<file path="config.mk">
export PLATFORM = ihp-sg13g2
export DESIGN_NAME = risc16_mem_arb_flat
export DESIGN_NICKNAME = d
export VERILOG_FILES = /design/src/rtl/risc16_pkg.sv /design/src/rtl/risc16_mem_arb_if.sv /design/src/rtl/risc16_rr_pick.sv /design/src/rtl/risc16_mem_arb.sv /design/src/flat_wrapper.sv
export SDC_FILE = /design/constraint.sdc
export NUM_CORES = 1
export LEC_CHECK = 0
export BUFFER_PORTS_ARGS = -buffer_cell sg13g2_buf_2
export CAP_MARGIN = 20
export CORE_UTILIZATION = 30
export CTS_CLUSTER_SIZE = 6
export DETAILED_ROUTE_END_ITERATION = 10
export PLACE_DENSITY = 0.82
export SYNTH_ARGS = -nofsm -noshare
export SYNTH_HDL_FRONTEND = slang
export SYNTH_SLANG_ARGS = --single-unit
export TNS_END_PERCENT = 10
</file>
<file path="constraint.sdc">
create_clock -name clk -period 0.8 [get_ports clk]
set_input_delay 0.08 -clock clk [delete_from_list [all_inputs] [get_ports clk]]
set_output_delay 0.08 -clock clk [all_outputs]
set_load 0.03 [all_outputs]
</file>
<file path="src/rtl/risc16_pkg.sv">
// ---------------------------------------------------------------------------
// risc16_pkg
// Shared definitions for the RISC16 data-memory arbiter slice.
//   RISC16_AW / RISC16_DW : default address and data widths (256 x 16 RAM)
//   master_e              : requester index, M_CORE = 0 (load/store port),
//                           M_HOST = 1 (host/loader port)
// ---------------------------------------------------------------------------
package risc16_pkg;

  localparam int RISC16_AW = 8;
  localparam int RISC16_DW = 16;

  // Requester index; also the encoding stored in the grant/response history.
  typedef enum logic {
    M_CORE = 1'b0,
    M_HOST = 1'b1
  } master_e;

endpackage

</file>
<file path="src/rtl/risc16_mem_arb_if.sv">
// ---------------------------------------------------------------------------
// risc16_mem_arb_if
// One requester port of the data-memory arbiter.
//   valid/ready      : request handshake, transfer when both are high
//   we/addr/wdata    : access description, held stable by the requester
//                      until ready
//   rvalid/rdata     : read response, one cycle after the granted read
// Modports:
//   master : requester side (core or host)
//   slave  : arbiter side
// ---------------------------------------------------------------------------
interface risc16_mem_arb_if
  import risc16_pkg::*;
#(
  parameter int AW = RISC16_AW,
  parameter int DW = RISC16_DW
) ();

  logic          valid;
  logic          ready;
  logic          we;
  logic [AW-1:0] addr;
  logic [DW-1:0] wdata;
  logic          rvalid;
  logic [DW-1:0] rdata;

  modport master (
    output valid, we, addr, wdata,
    input  ready, rvalid, rdata
  );

  modport slave (
    input  valid, we, addr, wdata,
    output ready, rvalid, rdata
  );

endinterface

</file>
<file path="src/rtl/risc16_rr_pick.sv">
// ---------------------------------------------------------------------------
// risc16_rr_pick
// Combinational two-way grant picker.
//   valid[1:0]  : request vector, bit N = master N requesting
//   last_grant  : master granted most recently
//   prio_mode   : 0 = round-robin, 1 = master 0 fixed priority
//   force_m1    : in priority mode, master 1 has starved and must win
//   grant[1:0]  : one-hot (or zero) grant vector
// ---------------------------------------------------------------------------
module risc16_rr_pick
  import risc16_pkg::*;
(
  input  logic [1:0] valid,
  input  master_e    last_grant,
  input  logic       prio_mode,
  input  logic       force_m1,
  output logic [1:0] grant
);

  // A lone requester always wins. On contention, round-robin hands the
  // slot to whoever did not win last; priority mode favours the core
  // unless the starvation guard has tripped.
  always_comb begin
    grant = 2'b00;
    unique case (valid)
      2'b01: grant = 2'b01;
      2'b10: grant = 2'b10;
      2'b11: begin
        if (prio_mode) begin
          grant = force_m1 ? 2'b10 : 2'b01;
        end else begin
          grant = (last_grant == M_HOST) ? 2'b01 : 2'b10;
        end
      end
      default: grant = 2'b00;
    endcase
  end

endmodule

</file>
<file path="src/rtl/risc16_mem_arb.sv">
// ---------------------------------------------------------------------------
// risc16_mem_arb
// Shares the single-port data RAM between the core load/store port (m0)
// and the host/loader port (m1). At most one access is granted per cycle;
// read data comes back to the winner one cycle later.
// Ports:
//   clk, rst_n      : clock (rising edge), asynchronous active-low reset
//   m0, m1          : requester ports (risc16_mem_arb_if.slave)
//   mem_en/mem_we   : RAM access strobe and write enable
//   mem_addr        : RAM word address
//   mem_wdata       : RAM write data
//   mem_rdata       : RAM registered read data
// Parameters:
//   AW, DW          : address / data widths
//   PRIO_M0         : 0 = round-robin, 1 = m0 priority with starvation guard
//   STARVE_MAX      : consecutive m1 losses before m1 is forced (1..15)
// ---------------------------------------------------------------------------
module risc16_mem_arb
  import risc16_pkg::*;
#(
  parameter int AW         = RISC16_AW,
  parameter int DW         = RISC16_DW,
  parameter int PRIO_M0    = 0,
  parameter int STARVE_MAX = 4
) (
  input  logic            clk,
  input  logic            rst_n,
  risc16_mem_arb_if.slave m0,
  risc16_mem_arb_if.slave m1,
  output logic            mem_en,
  output logic            mem_we,
  output logic [AW-1:0]   mem_addr,
  output logic [DW-1:0]   mem_wdata,
  input  logic [DW-1:0]   mem_rdata
);

  localparam logic       PRIO_MODE  = (PRIO_M0 != 0);
  localparam logic [3:0] STARVE_LIM = 4'(STARVE_MAX);

  master_e    last_grant_q, last_grant_d;
  master_e    rsp_owner_q,  rsp_owner_d;
  logic [3:0] starve_cnt_q, starve_cnt_d;
  logic       rsp_pend_q,   rsp_pend_d;

  logic [1:0] req_valid;
  logic [1:0] pick_grant;
  logic [1:0] grant;
  logic       force_m1;

  assign req_valid = {m1.valid, m0.valid};
  assign force_m1  = (starve_cnt_q == STARVE_LIM);

  risc16_rr_pick u_pick (
    .valid      (req_valid),
    .last_grant (last_grant_q),
    .prio_mode  (PRIO_MODE),
    .force_m1   (force_m1),
    .grant      (pick_grant)
  );

  // The grant path is combinational, so it is gated with rst_n to keep
  // ready and mem_en low for the whole time reset is asserted.
  assign grant    = pick_grant & {2{rst_n}};
  assign m0.ready = grant[0];
  assign m1.ready = grant[1];

  // RAM request mux: steer the winner onto the RAM bus, park it at zero
  // when idle so the bus does not echo stale requester values.
  always_comb begin
    mem_en    = |grant;
    mem_we    = 1'b0;
    mem_addr  = '0;
    mem_wdata = '0;
    if (grant[0]) begin
      mem_we    = m0.we;
      mem_addr  = m0.addr;
      mem_wdata = m0.wdata;
    end else if (grant[1]) begin
      mem_we    = m1.we;
      mem_addr  = m1.addr;
      mem_wdata = m1.wdata;
    end
  end

  // Next-state for arbitration history and response tracking. The
  // starvation counter only runs while m1 is actually waiting and
  // saturates so the forced grant stays asserted until m1 wins.
  always_comb begin
    last_grant_d = last_grant_q;
    rsp_owner_d  = rsp_owner_q;
    if (grant[0]) begin
      last_grant_d = M_CORE;
      rsp_owner_d  = M_CORE;
    end else if (grant[1]) begin
      last_grant_d = M_HOST;
      rsp_owner_d  = M_HOST;
    end

    rsp_pend_d = (|grant) && !mem_we;

    starve_cnt_d = 4'd0;
    if (m1.valid && !grant[1]) begin
      starve_cnt_d = (starve_cnt_q == STARVE_LIM) ? starve_cnt_q
                                                  : starve_cnt_q + 4'd1;
    end
  end

  // State registers. Reset makes m1 the "last" winner so the core takes
  // the first round-robin contention, and drops any pending response.
  always_ff @(posedge clk or negedge rst_n) begin
    if (!rst_n) begin
      last_grant_q <= M_HOST;
      rsp_owner_q  <= M_CORE;
      starve_cnt_q <= 4'd0;
      rsp_pend_q   <= 1'b0;
    end else begin
      last_grant_q <= last_grant_d;
      rsp_owner_q  <= rsp_owner_d;
      starve_cnt_q <= starve_cnt_d;
      rsp_pend_q   <= rsp_pend_d;
    end
  end

  // Read response routing: RAM data goes to the owner of the previous
  // cycle's read, the other port sees zero.
  assign m0.rvalid = rsp_pend_q && (rsp_owner_q == M_CORE);
  assign m1.rvalid = rsp_pend_q && (rsp_owner_q == M_HOST);
  assign m0.rdata  = (rsp_owner_q == M_CORE) ? mem_rdata : '0;
  assign m1.rdata  = (rsp_owner_q == M_HOST) ? mem_rdata : '0;

endmodule

</file>
<file path="src/flat_wrapper.sv">
// flat-port wrapper written by rule: the top's interface ports become plain ports
module risc16_mem_arb_flat import risc16_pkg::*;
#(
  parameter int AW         = RISC16_AW,
  parameter int DW         = RISC16_DW,
  parameter int PRIO_M0    = 0,
  parameter int STARVE_MAX = 4
)
  (clk, rst_n, mem_en, mem_we, mem_addr, mem_wdata, mem_rdata, m0_valid, m0_we, m0_addr, m0_wdata, m0_ready, m0_rvalid, m0_rdata, m1_valid, m1_we, m1_addr, m1_wdata, m1_ready, m1_rvalid, m1_rdata);
  risc16_mem_arb_if #(.AW(AW), .DW(DW)) m0_i ();
  risc16_mem_arb_if #(.AW(AW), .DW(DW)) m1_i ();
  input  logic clk;
  input  logic rst_n;
  output logic mem_en;
  output logic mem_we;
  output logic [AW-1:0] mem_addr;
  output logic [DW-1:0] mem_wdata;
  input  logic [DW-1:0] mem_rdata;
  input wire logic [$bits(m0_i.valid)-1:0] m0_valid;
  input wire logic [$bits(m0_i.we)-1:0] m0_we;
  input wire logic [$bits(m0_i.addr)-1:0] m0_addr;
  input wire logic [$bits(m0_i.wdata)-1:0] m0_wdata;
  output wire logic [$bits(m0_i.ready)-1:0] m0_ready;
  output wire logic [$bits(m0_i.rvalid)-1:0] m0_rvalid;
  output wire logic [$bits(m0_i.rdata)-1:0] m0_rdata;
  input wire logic [$bits(m1_i.valid)-1:0] m1_valid;
  input wire logic [$bits(m1_i.we)-1:0] m1_we;
  input wire logic [$bits(m1_i.addr)-1:0] m1_addr;
  input wire logic [$bits(m1_i.wdata)-1:0] m1_wdata;
  output wire logic [$bits(m1_i.ready)-1:0] m1_ready;
  output wire logic [$bits(m1_i.rvalid)-1:0] m1_rvalid;
  output wire logic [$bits(m1_i.rdata)-1:0] m1_rdata;
  assign m0_i.valid = m0_valid;
  assign m0_i.we = m0_we;
  assign m0_i.addr = m0_addr;
  assign m0_i.wdata = m0_wdata;
  assign m0_ready = m0_i.ready;
  assign m0_rvalid = m0_i.rvalid;
  assign m0_rdata = m0_i.rdata;
  assign m1_i.valid = m1_valid;
  assign m1_i.we = m1_we;
  assign m1_i.addr = m1_addr;
  assign m1_i.wdata = m1_wdata;
  assign m1_ready = m1_i.ready;
  assign m1_rvalid = m1_i.rvalid;
  assign m1_rdata = m1_i.rdata;
  risc16_mem_arb #(.AW(AW), .DW(DW), .PRIO_M0(PRIO_M0), .STARVE_MAX(STARVE_MAX)) u_core (.clk(clk), .rst_n(rst_n), .m0(m0_i), .m1(m1_i), .mem_en(mem_en), .mem_we(mem_we), .mem_addr(mem_addr), .mem_wdata(mem_wdata), .mem_rdata(mem_rdata));
endmodule
</file>
==> results.sh, run 1 <==
export IMPL_fp_dieArea_sq_um=11600
export IMPL_nets=373
export IMPL_routedWlPerCell_um=24.0
export IMPL_setup_ws_ns=-0.175
export IMPL_timing_slew_headroom_pct=93.9
export IMPL_ys_types=17
export IMPL_cts_tree="done"
export IMPL_synth_area_per_cell_sq_um=10.7
export IMPL_hold_class="input port to register"
export IMPL_cts_buffers=3
export IMPL_start_util_pct=32.2
export IMPL_tightest_slew_ns=0.154
export IMPL_area_growth_pct=104
export IMPL_endpoint_kind="output pin"
export IMPL_antenna_found_initial=0
export IMPL_synth_fp_nets=218
export IMPL_place_congestion=0.595
export IMPL_violations="negative setup slack"
export IMPL_insertion_delay_ns=0.16
export IMPL_cts_sinks=3
export IMPL_finalCritPeriodShare_pct=122
export IMPL_critPathMaxFanout=8
export IMPL_dp_hpwl_mm=6.18
export IMPL_reg2reg_from="u_core.last_grant_q$_DFFE_PN1P_"
export IMPL_hold_path_end="u_core.rsp_pend_q$_DFF_PN0_"
export IMPL_core_area_sq_um=4900
export IMPL_drc=0
export IMPL_first_iter_violations=65
export IMPL_final_layout_size_suffix_gt1_share_pct=56.0
export IMPL_ff2ff_setup_slack_ns=0.10
export IMPL_grt_start_max_net_pins=9
export IMPL_worstHoldStart="m0_we"
export IMPL_cp_cell_sequence="nand2_2 > buf_8 > nand4_1 > o21ai_1 > buf_2"
export IMPL_slowest_stage="dfrbpq_2"
export IMPL_detail_route_antenna_nets=0
export IMPL_finalPower_mw=1.59
export IMPL_fanout_violations=0
export IMPL_postSynthCellCount=148
export IMPL_fin_util_pct=65.7
export IMPL_final_common_cell="buf_2"
export IMPL_syn_cell_area_sq_um=1580
export IMPL_cts_setup_buffers=0
export IMPL_cts_max_level=1
export IMPL_hold_depth=4
export IMPL_place_ws_ns=-0.0167
export IMPL_maxCapViolations=0
export IMPL_clk_pin_slew_ns=0.03
export IMPL_synth_seq_cells=3
export IMPL_n_fill_cell=276
export IMPL_diodes=0
export IMPL_avgViaCountPerCell=5.01
export IMPL_grt_pass1_wl_mm=10.2
export IMPL_yosysWarnings=1
export IMPL_die_w_um=108
export IMPL_cts_root_buf="buf_4"
export IMPL_yosysSeqAreaShare_pct=9.31
export IMPL_power_density_nw_per_um2=493
export IMPL_vias=1514
export IMPL_rsz0062_at_grt="true"
export IMPL_power_leakage_nw=136
export IMPL_cp_start_kind="register"
export IMPL_final_cell_mix="126 x buf_2, 29 x o21ai_1, 27 x nand2_1"
export IMPL_vdd_ir_drop_worst_v=0.00849
export IMPL_dieHeight_um=108
export IMPL_pin_count=132
export IMPL_finalWirelength_mm=7.23
export IMPL_grt_pass1_vias=1517
export IMPL_taps=0
export IMPL_timing_rr_end="u_core.rsp_pend_q$_DFF_PN0_"
export IMPL_fmax_ghz=1.03
export IMPL_clock_skew_ns=0.00434
export IMPL_worst_ep_arrival_time_ns=0.90
export IMPL_path_class="register to output pin"
export IMPL_dr_pass1_iters=4
export IMPL_hold_viol_final=0
export IMPL_report_final_slew_viol_count=0
export IMPL_overflow=0
export IMPL_setup_viol=40
export IMPL_cts_buffer_depth=2
export IMPL_rows=18
export IMPL_outcome="finished with violations"
export IMPL_io_buffer_count=131
export IMPL_grt_util_all_layers_pct=8.06
export IMPL_ff2ff_path_depth=4
export IMPL_cp_slowest_stage_delay_ns=0.19
export IMPL_crit_required_ns=0.72
export IMPL_min_period_ns=0.975
state kept, by name, summed over array words and instances, names as in the netlist:
name	flops
u_core.rsp_owner_q	1
u_core.rsp_pend_q	1
u_core.last_grant_q	1
synthesized netlist by cell type:
library cell | count | area [sq um]
and2_1 | 17 | 154
nand2_2 | 1 | 10.9
nor2_1 | 2 | 14.5
nand4_1 | 26 | 283
dfrbpq_1 | 3 | 147
buf_16 | 2 | 90.7
nand2b_1 | 1 | 9.07
inv_1 | 5 | 27.2
buf_1 | 2 | 14.5
a22oi_1 | 1 | 10.8
buf_2 | 8 | 72.6
nor2b_1 | 17 | 154
inv_2 | 1 | 7.26
buf_8 | 4 | 94.3
o21ai_1 | 29 | 263
buf_4 | 2 | 29.0
nand2_1 | 27 | 196
worst max-delay path, delay by kind of cell (launching register included):
family                 cells  cell delay [ns]
buffers and inverters      2             0.25
DFF                        1             0.19
AOI/OAI and AO/OA          1             0.07
and+or+nand+nor            2             0.23
final cells by class:
type / instances / area (sq um) / share of cell area (%)
clock buffers: 3 / 43.5 / 1.35
clock inverters: 1 / 5.44 / 0.169
inverters: 6 / 36.3 / 1.13
multi-input cells: 121 / 1100 / 34.3
flip-flops and latches: 3 / 149 / 4.62
repair buffers: 168 / 1880 / 58.4
power by group:
part | switching [mW] | internal (mW)
sequential | 0.00954 | 0.229
clock | 0.0586 | 0.140
combinational | 0.606 | 0.543
total | 0.674 | 0.912
routing by layer:
| metal | GRT usage [%] | routed length [um] | up-vias | part of all wire, % |
|---|---|---|---|---|
| Metal5 | 0 | 0 | - | 0 |
| Metal1 | - | - | 817 | - |
| Metal2 | 18.6 | 3500 | 681 | 48 |
| Metal4 | 0 | 48 | 0 | 0.66 |
| Metal3 | 14.1 | 3690 | 16 | 51 |
logic make-up after synthesis:
kind of cell / count (synthesis) / share of synthesized area [%]
flip-flops: 3 / 9.31
buffers and inverters: 24 / 21.3
AND/OR/NAND/NOR: 91 / 52.1
AO/OA/AOI/OAI: 30 / 17.4
metrics by stage:
stage	hold WS (ns)	std cells	area [sq um]	setup TNS (ns)
6_report	0.136	302	3220	-3.95
5_1_grt	0.139	302	3220	-6.75
4_1_cts	0.129	302	3200	-4.08
3_5_place_dp	0.291	298	2980	-0.0449
3_3_place_gp	0.290	298	2980	0
2_1_floorplan	0.177	148	1580	0
worst max path at each step:
stage / startpoint / to / slack (ns) / depth (start not counted)
4_1_cts: u_core.last_grant_q$_DFFE_PN1P_ / mem_wdata[6] / -0.18 / 5
3_3_place_gp: u_core.last_grant_q$_DFFE_PN1P_ / mem_wdata[15] / 0.02 / 5
2_1_floorplan: u_core.last_grant_q$_DFFE_PN1P_ / mem_wdata[10] / 0.006 / 4
3_5_place_dp: u_core.last_grant_q$_DFFE_PN1P_ / mem_wdata[6] / -0.02 / 5
6_report: u_core.last_grant_q$_DFFE_PN1P_ / mem_wdata[6] / -0.18 / 5
5_1_grt: u_core.last_grant_q$_DFFE_PN1P_ / mem_wdata[6] / -0.24 / 5
repair_timing:
item,CTS,global route
gates resized for setup,28,6
endpoints found under the hold margin,0,0
pin swaps,25,6
hold buffers,0,0
endpoints found under the setup margin,48,53
(Power assumes the default switching activity.)
==> run 2: changes to the inputs <==
- TNS_END_PERCENT: 10 -> unset
==> results.sh, run 2 (same netlist as run 1, synthesis figures left out) <==
export IMPL_outcome="finished with violations"
export IMPL_violations="negative setup slack"
export IMPL_grt_start_max_net_pins=9
export IMPL_rsz0062_at_grt="true"
export IMPL_fp_dieArea_sq_um=11600
export IMPL_critPathMaxFanout=8
export IMPL_cp_slowest_stage_delay_ns=0.19
export IMPL_drc=0
export IMPL_finalWirelength_mm=7.39
export IMPL_detail_route_antenna_nets=0
export IMPL_final_layout_size_suffix_gt1_share_pct=55.4
export IMPL_hold_class="input port to register"
export IMPL_grt_pass1_vias=1550
export IMPL_crit_family="buffers and inverters"
export IMPL_crit_required_ns=0.72
export IMPL_setup_ws_ns=-0.176
export IMPL_clk_pin_slew_ns=0.03
export IMPL_largestRegisters="u_core.last_grant_q (1), u_core.rsp_owner_q (1), u_core.rsp_pend_q (1)"
export IMPL_final_common_cell="buf_2"
export IMPL_cts_sinks=3
export IMPL_worst_ep_arrival_time_ns=0.90
export IMPL_nets=378
export IMPL_path_depth=5
export IMPL_core_area_sq_um=4900
export IMPL_final_cell_mix="122 x buf_2, 29 x o21ai_1, 27 x nand2_1"
export IMPL_place_ws_ns=-0.0167
export IMPL_dieHeight_um=108
export IMPL_io_buffer_count=131
export IMPL_endpoint_kind="output pin"
export IMPL_critPathLaunch="u_core.last_grant_q$_DFFE_PN1P_"
export IMPL_vdd_ir_drop_worst_v=0.00852
export IMPL_dr_pass1_iters=4
export IMPL_use_metal3_pct=14.4
export IMPL_fin_util_pct=68.7
export IMPL_cts_buffer_depth=2
export IMPL_overflow=0
export IMPL_area_growth_pct=113
export IMPL_setup_viol=45
export IMPL_pin_count=132
export IMPL_vias=1536
export IMPL_grt_util_all_layers_pct=8.18
export IMPL_place_congestion=0.595
export IMPL_reg2reg_from="u_core.last_grant_q$_DFFE_PN1P_"
export IMPL_path_class="register to output pin"
export IMPL_min_period_ns=0.976
export IMPL_hold_viol_final=0
export IMPL_path_buf_inv=2
export IMPL_power_leakage_nw=130
export IMPL_cp_start_kind="register"
export IMPL_n_fill_cell=265
export IMPL_gr_usage_metal4_pct=0
export IMPL_timing_rr_end="u_core.last_grant_q$_DFFE_PN1P_"
export IMPL_final_seq_area_sq_um=149
export IMPL_ff2ff_path_depth=6
export IMPL_timing_slew_headroom_pct=93.7
export IMPL_hold_buffers=0
export IMPL_endpoint="mem_wdata[6]"
export IMPL_metal2_usage_pct=18.8
export IMPL_multi_input_area_sq_um=1110
export IMPL_ff2ff_setup_slack_ns=-0.03
export IMPL_diodes=0
export IMPL_first_iter_violations=65
export IMPL_avgViaCountPerCell=5.00
export IMPL_clock_skew_ns=0.00401
export IMPL_fanout_violations=0
export IMPL_report_final_slew_viol_count=0
export IMPL_cts_tree="done"
export IMPL_taps=0
export IMPL_die_w_um=108
export IMPL_antenna_found_initial=0
export IMPL_fmax_ghz=1.02
export IMPL_placed_cells=298
export IMPL_power_density_nw_per_um2=490
export IMPL_finalPower_mw=1.65
export IMPL_hold_slack_ns=0.135
export IMPL_routedWlPerCell_um=24.1
export IMPL_tightest_slew_ns=0.159
export IMPL_cp_cell_sequence="nand2_2 > buf_8 > nand4_1 > o21ai_1 > buf_2"
export IMPL_final_cells=307
export IMPL_rows=18
export IMPL_grt_pass1_wl_mm=10.4
export IMPL_dp_hpwl_mm=6.18
export IMPL_cts_max_level=1
export IMPL_maxCapViolations=0
export IMPL_busiest_layer="Metal2"
export IMPL_insertion_delay_ns=0.16
export IMPL_cts_root_buf="buf_4"
export IMPL_slowest_stage="dfrbpq_2"
export IMPL_start_util_pct=32.2
export IMPL_finalCritPeriodShare_pct=122
export IMPL_cts_buffers=3
==> run 2: worst min path at each step <==
stage               start                              end  slack [ns]  cells after the start
CTS                 m0_we      u_core.rsp_pend_q$_DFF_PN0_        0.13                      4
floorplan           rst_n  u_core.last_grant_q$_DFFE_PN1P_        0.18                      0
detailed placement  m0_we      u_core.rsp_pend_q$_DFF_PN0_        0.29                      4
global placement    m0_we      u_core.rsp_pend_q$_DFF_PN0_        0.29                      4
global route        m1_we      u_core.rsp_pend_q$_DFF_PN0_        0.14                      3
finish              m0_we      u_core.rsp_pend_q$_DFF_PN0_        0.14                      4
==> run 2: per-layer routing <==
metal / wire (um) / up-vias
Metal1: - / 826
Metal2: 3570 / 691
Metal3: 3760 / 19
Metal4: 57 / 0
Metal5: 0 / -
==> run 2: cell type report <==
type	instances	area share, %
timing repair buffer	173	60.1
clock buffer	3	1.29
inverter	6	1.08
multi-input combinational	121	32.9
clock inverter	1	0.162
sequential	3	4.42
==> run 2: through the flow <==
step / area (sq um) / TNS, ns
final: 3370 / -4.24
after global routing: 3370 / -7.28
after CTS: 3340 / -4.13
after detailed placement: 2980 / -0.0449
after global placement: 2980 / 0
after floorplan: 1580 / 0
==> run 2: power breakdown <==
group	switching (mW)	total, mW	internal [mW]
registers	0.0101	0.239	0.229
logic	0.623	1.21	0.591
clock network	0.0578	0.198	0.140
==> run 2: what timing repair did <==
item | 4_1_cts | 5_1_grt
setup buffers | 5 | 0
pin swaps | 30 | 5
endpoints found under the hold margin | 0 | 0
endpoints found under the setup margin | 48 | 58
resized for setup | 38 | 6
gates cloned | 0 | 0
==> run 2: worst min-delay path, cell delays in order <==
cell and delay [ns]:
buf_2 0.06, inv_1 0.03, nand4_1 0.04, o21ai_1 0.04
==> run 3: changes to the inputs <==
- PLACE_DENSITY: 0.82 -> 0.81
- SYNTH_HIERARCHICAL: unset -> 1
==> results.sh, run 3 <==
export IMPL_drt_metal2_wl_mm=3.78
export IMPL_antenna_found_initial=0
export IMPL_path_class="register to output pin"
export IMPL_drc=0
export IMPL_synth_top_cell_by_area="dfrbpq_1"
export IMPL_nets=395
export IMPL_tightest_slew_ns=0.230
export IMPL_synth_seq_cells=7
export IMPL_ys_types=23
export IMPL_ff2ff_setup_slack_ns=-0.28
export IMPL_vdd_ir_drop_worst_v=0.00315
export IMPL_path_buf_inv=3
export IMPL_final_layout_size_suffix_gt1_share_pct=53.7
export IMPL_grt_start_max_net_pins=9
export IMPL_multi_input_area_sq_um=1030
export IMPL_crit_family="simple AND/OR/NAND/NOR gates"
export IMPL_detail_route_antenna_nets=0
export IMPL_dp_hpwl_mm=5.89
export IMPL_setup_ws_ns=-0.472
export IMPL_regMostFlops="u_core/starve_cnt_q"
export IMPL_rows=19
export IMPL_place_congestion=0.626
export IMPL_cts_root_buf="buf_4"
export IMPL_place_ws_ns=-0.309
export IMPL_fp_dieArea_sq_um=12000
export IMPL_min_period_ns=1.27
export IMPL_finalWirelength_mm=7.62
export IMPL_hold_viol_final=0
export IMPL_dr_pass1_iters=4
export IMPL_synth_area_per_cell_sq_um=10.5
export IMPL_ff2ff_path_depth=12
export IMPL_hold_slack_ns=0.117
export IMPL_final_area_sq_um=3680
export IMPL_yosysWarnings=5
export IMPL_area_growth_pct=121
export IMPL_final_seq_area_sq_um=347
export IMPL_power_leakage_nw=146
export IMPL_hold_class="input port to register"
export IMPL_cts_buffers=3
export IMPL_maxCapViolations=0
export IMPL_worstHoldStart="m1_valid"
export IMPL_placed_cells=306
export IMPL_largest_reg_flops=4
export IMPL_grt_pass1_wl_mm=10.1
export IMPL_syn_cell_area_sq_um=1660
export IMPL_finalCritPeriodShare_pct=159
export IMPL_metal4_length_um=21
export IMPL_cp_slowest_stage_delay_ns=0.20
export IMPL_hold_buffers=0
export IMPL_setup_viol=52
export IMPL_start_util_pct=31.3
export IMPL_wl_metal3_mm=3.81
export IMPL_hold_path_end="u_core/starve_cnt_q[2]$_DFFE_PN0P_"
export IMPL_fmax_ghz=0.786
export IMPL_crit_required_ns=0.72
export IMPL_synth_top_area_share_pct=20.6
export IMPL_endpoint_kind="output pin"
export IMPL_postSynthCellCount=159
export IMPL_n_fill_cell=266
export IMPL_taps=0
export IMPL_pin_count=132
export IMPL_path_depth=9
export IMPL_reg2reg_from="u_core/last_grant_q$_DFFE_PN1P_"
export IMPL_cts_buffer_depth=2
export IMPL_cp_cell_sequence="inv_2 > nor2_2 > nor3_2 > nor2b_2 > nand2_2 > or2_2 > buf_2 > o21ai_1 > buf_2"
export IMPL_first_iter_violations=41
export IMPL_clk_pin_slew_ns=0.03
export IMPL_timing_slew_headroom_pct=90.8
export IMPL_final_cells=324
export IMPL_overflow=0
export IMPL_cp_start_kind="register"
export IMPL_cts_tree="done"
export IMPL_cp_common_cell="buf_2"
export IMPL_timing_rr_end="u_core/rsp_pend_q$_DFF_PN0_"
export IMPL_critPathMaxFanout=6
export IMPL_routedWlPerCell_um=23.5
export IMPL_diodes=0
export IMPL_die_w_um=109
export IMPL_synthTopCellsByArea="dfrbpq_1 21%, o21ai_1 15%, nand2_1 12%"
export IMPL_avgViaCountPerCell=4.55
export IMPL_vias=1473
export IMPL_worst_ep_arrival_time_ns=1.19
export IMPL_cts_sinks=7
export IMPL_cts_max_level=1
export IMPL_fanout_violations=0
export IMPL_synthFlopType="dfrbpq_1"
export IMPL_clock_skew_ns=0.00230
export IMPL_dieHeight_um=109
export IMPL_yosysSeqAreaShare_pct=20.6
export IMPL_grt_util_all_layers_pct=7.58
export IMPL_power_density_nw_per_um2=552
export IMPL_final_cell_mix="109 x buf_2, 34 x buf_8, 29 x inv_1"
export IMPL_rsz0062_at_grt="true"
export IMPL_synth_common_cells="30 x inv_1, 27 x nand2_1, 27 x o21ai_1"
export IMPL_violations="negative setup slack"
export IMPL_grt_pass1_vias=1479
export IMPL_slowest_stage="or2_2"
export IMPL_synth_most_common_cell="inv_1"
export IMPL_insertion_delay_ns=0.16
export IMPL_final_common_cell="buf_2"
export IMPL_report_final_slew_viol_count=0
export IMPL_fin_util_pct=69.3
export IMPL_outcome="finished with violations"
export IMPL_hold_depth=3
export IMPL_dpl_instance_area_sq_um=2900
export IMPL_core_area_sq_um=5310
export IMPL_io_buffer_count=131
## run 3: cell types whose count changed in the layout (fill, tap and decap cells not counted), moves of 3 or more
cell,previous run,this run
and2_1,16,20
buf_1,14,20
buf_16,4,1
buf_2,122,109
buf_4,19,9
buf_8,17,34
dfrbpq_1,2,5
inv_1,5,29
nand4_1,26,0
nor2_1,0,3
nor2b_1,16,7
nor2b_2,1,11
## run 3: kinds of logic after synthesis
kind of cell | synth area share (%)
compound gates | 16.0
xor+xnor | 2.62
buf+inv | 20.4
flops | 20.6
other cells | 0.436
simple gates | 39.9
## run 3: stage by stage
| step | power, mW | setup TNS [ns] |
|---|---|---|
| final | 2.03 | -13.28 |
| after global routing | 2.12 | -17.02 |
| after CTS | 1.66 | -12.36 |
| after detailed placement | 1.39 | -8.39 |
| after global placement | 1.38 | -6.39 |
| after floorplan | 1.03 | -7.44 |
## run 3: report_power, final
part / internal (mW) / switching (mW)
registers: 0.515 / 0.0245
clock network: 0.141 / 0.0815
logic: 0.671 / 0.598
total: 1.33 / 0.704
## run 3: how the worst max path moves through the flow
stage                                     from             to  slack [ns]
2_1_floorplan  u_core/last_grant_q$_DFFE_PN1P_    mem_addr[2]       -0.32
3_3_place_gp   u_core/last_grant_q$_DFFE_PN1P_   mem_wdata[2]       -0.24
3_5_place_dp   u_core/last_grant_q$_DFFE_PN1P_  mem_wdata[15]       -0.31
4_1_cts        u_core/last_grant_q$_DFFE_PN1P_  mem_wdata[14]       -0.42
5_1_grt        u_core/last_grant_q$_DFFE_PN1P_    mem_addr[5]       -0.57
6_report       u_core/last_grant_q$_DFFE_PN1P_  mem_wdata[15]       -0.47
## run 3: metal layers
metal | track usage [%] | share of wire, %
Metal2 | 17.2 | 50
Metal5 | 0 | 0
Metal3 | 13.5 | 50
Metal4 | 0 | 0.28
## run 3: final cells by class
type                       count  share of cell area (%)
tie                            2                   0.395
multi-input combinational    111                    28.1
inverter                      30                    4.54
clock buffer                   3                    1.18
timing repair buffer         170                    56.2
sequential                     7                    9.42
clock inverter                 1                   0.148
## run 3: repair_timing
item	4_1_cts	5_1_grt
setup buffers	10	10
endpoints found under the setup margin	61	68
gates resized for setup	19	79
pin swaps	3	8
## run 3: worst min-delay path: stages
cell     delay, ns
buf_2         0.07
nand2_2       0.06
nor2_1        0.04
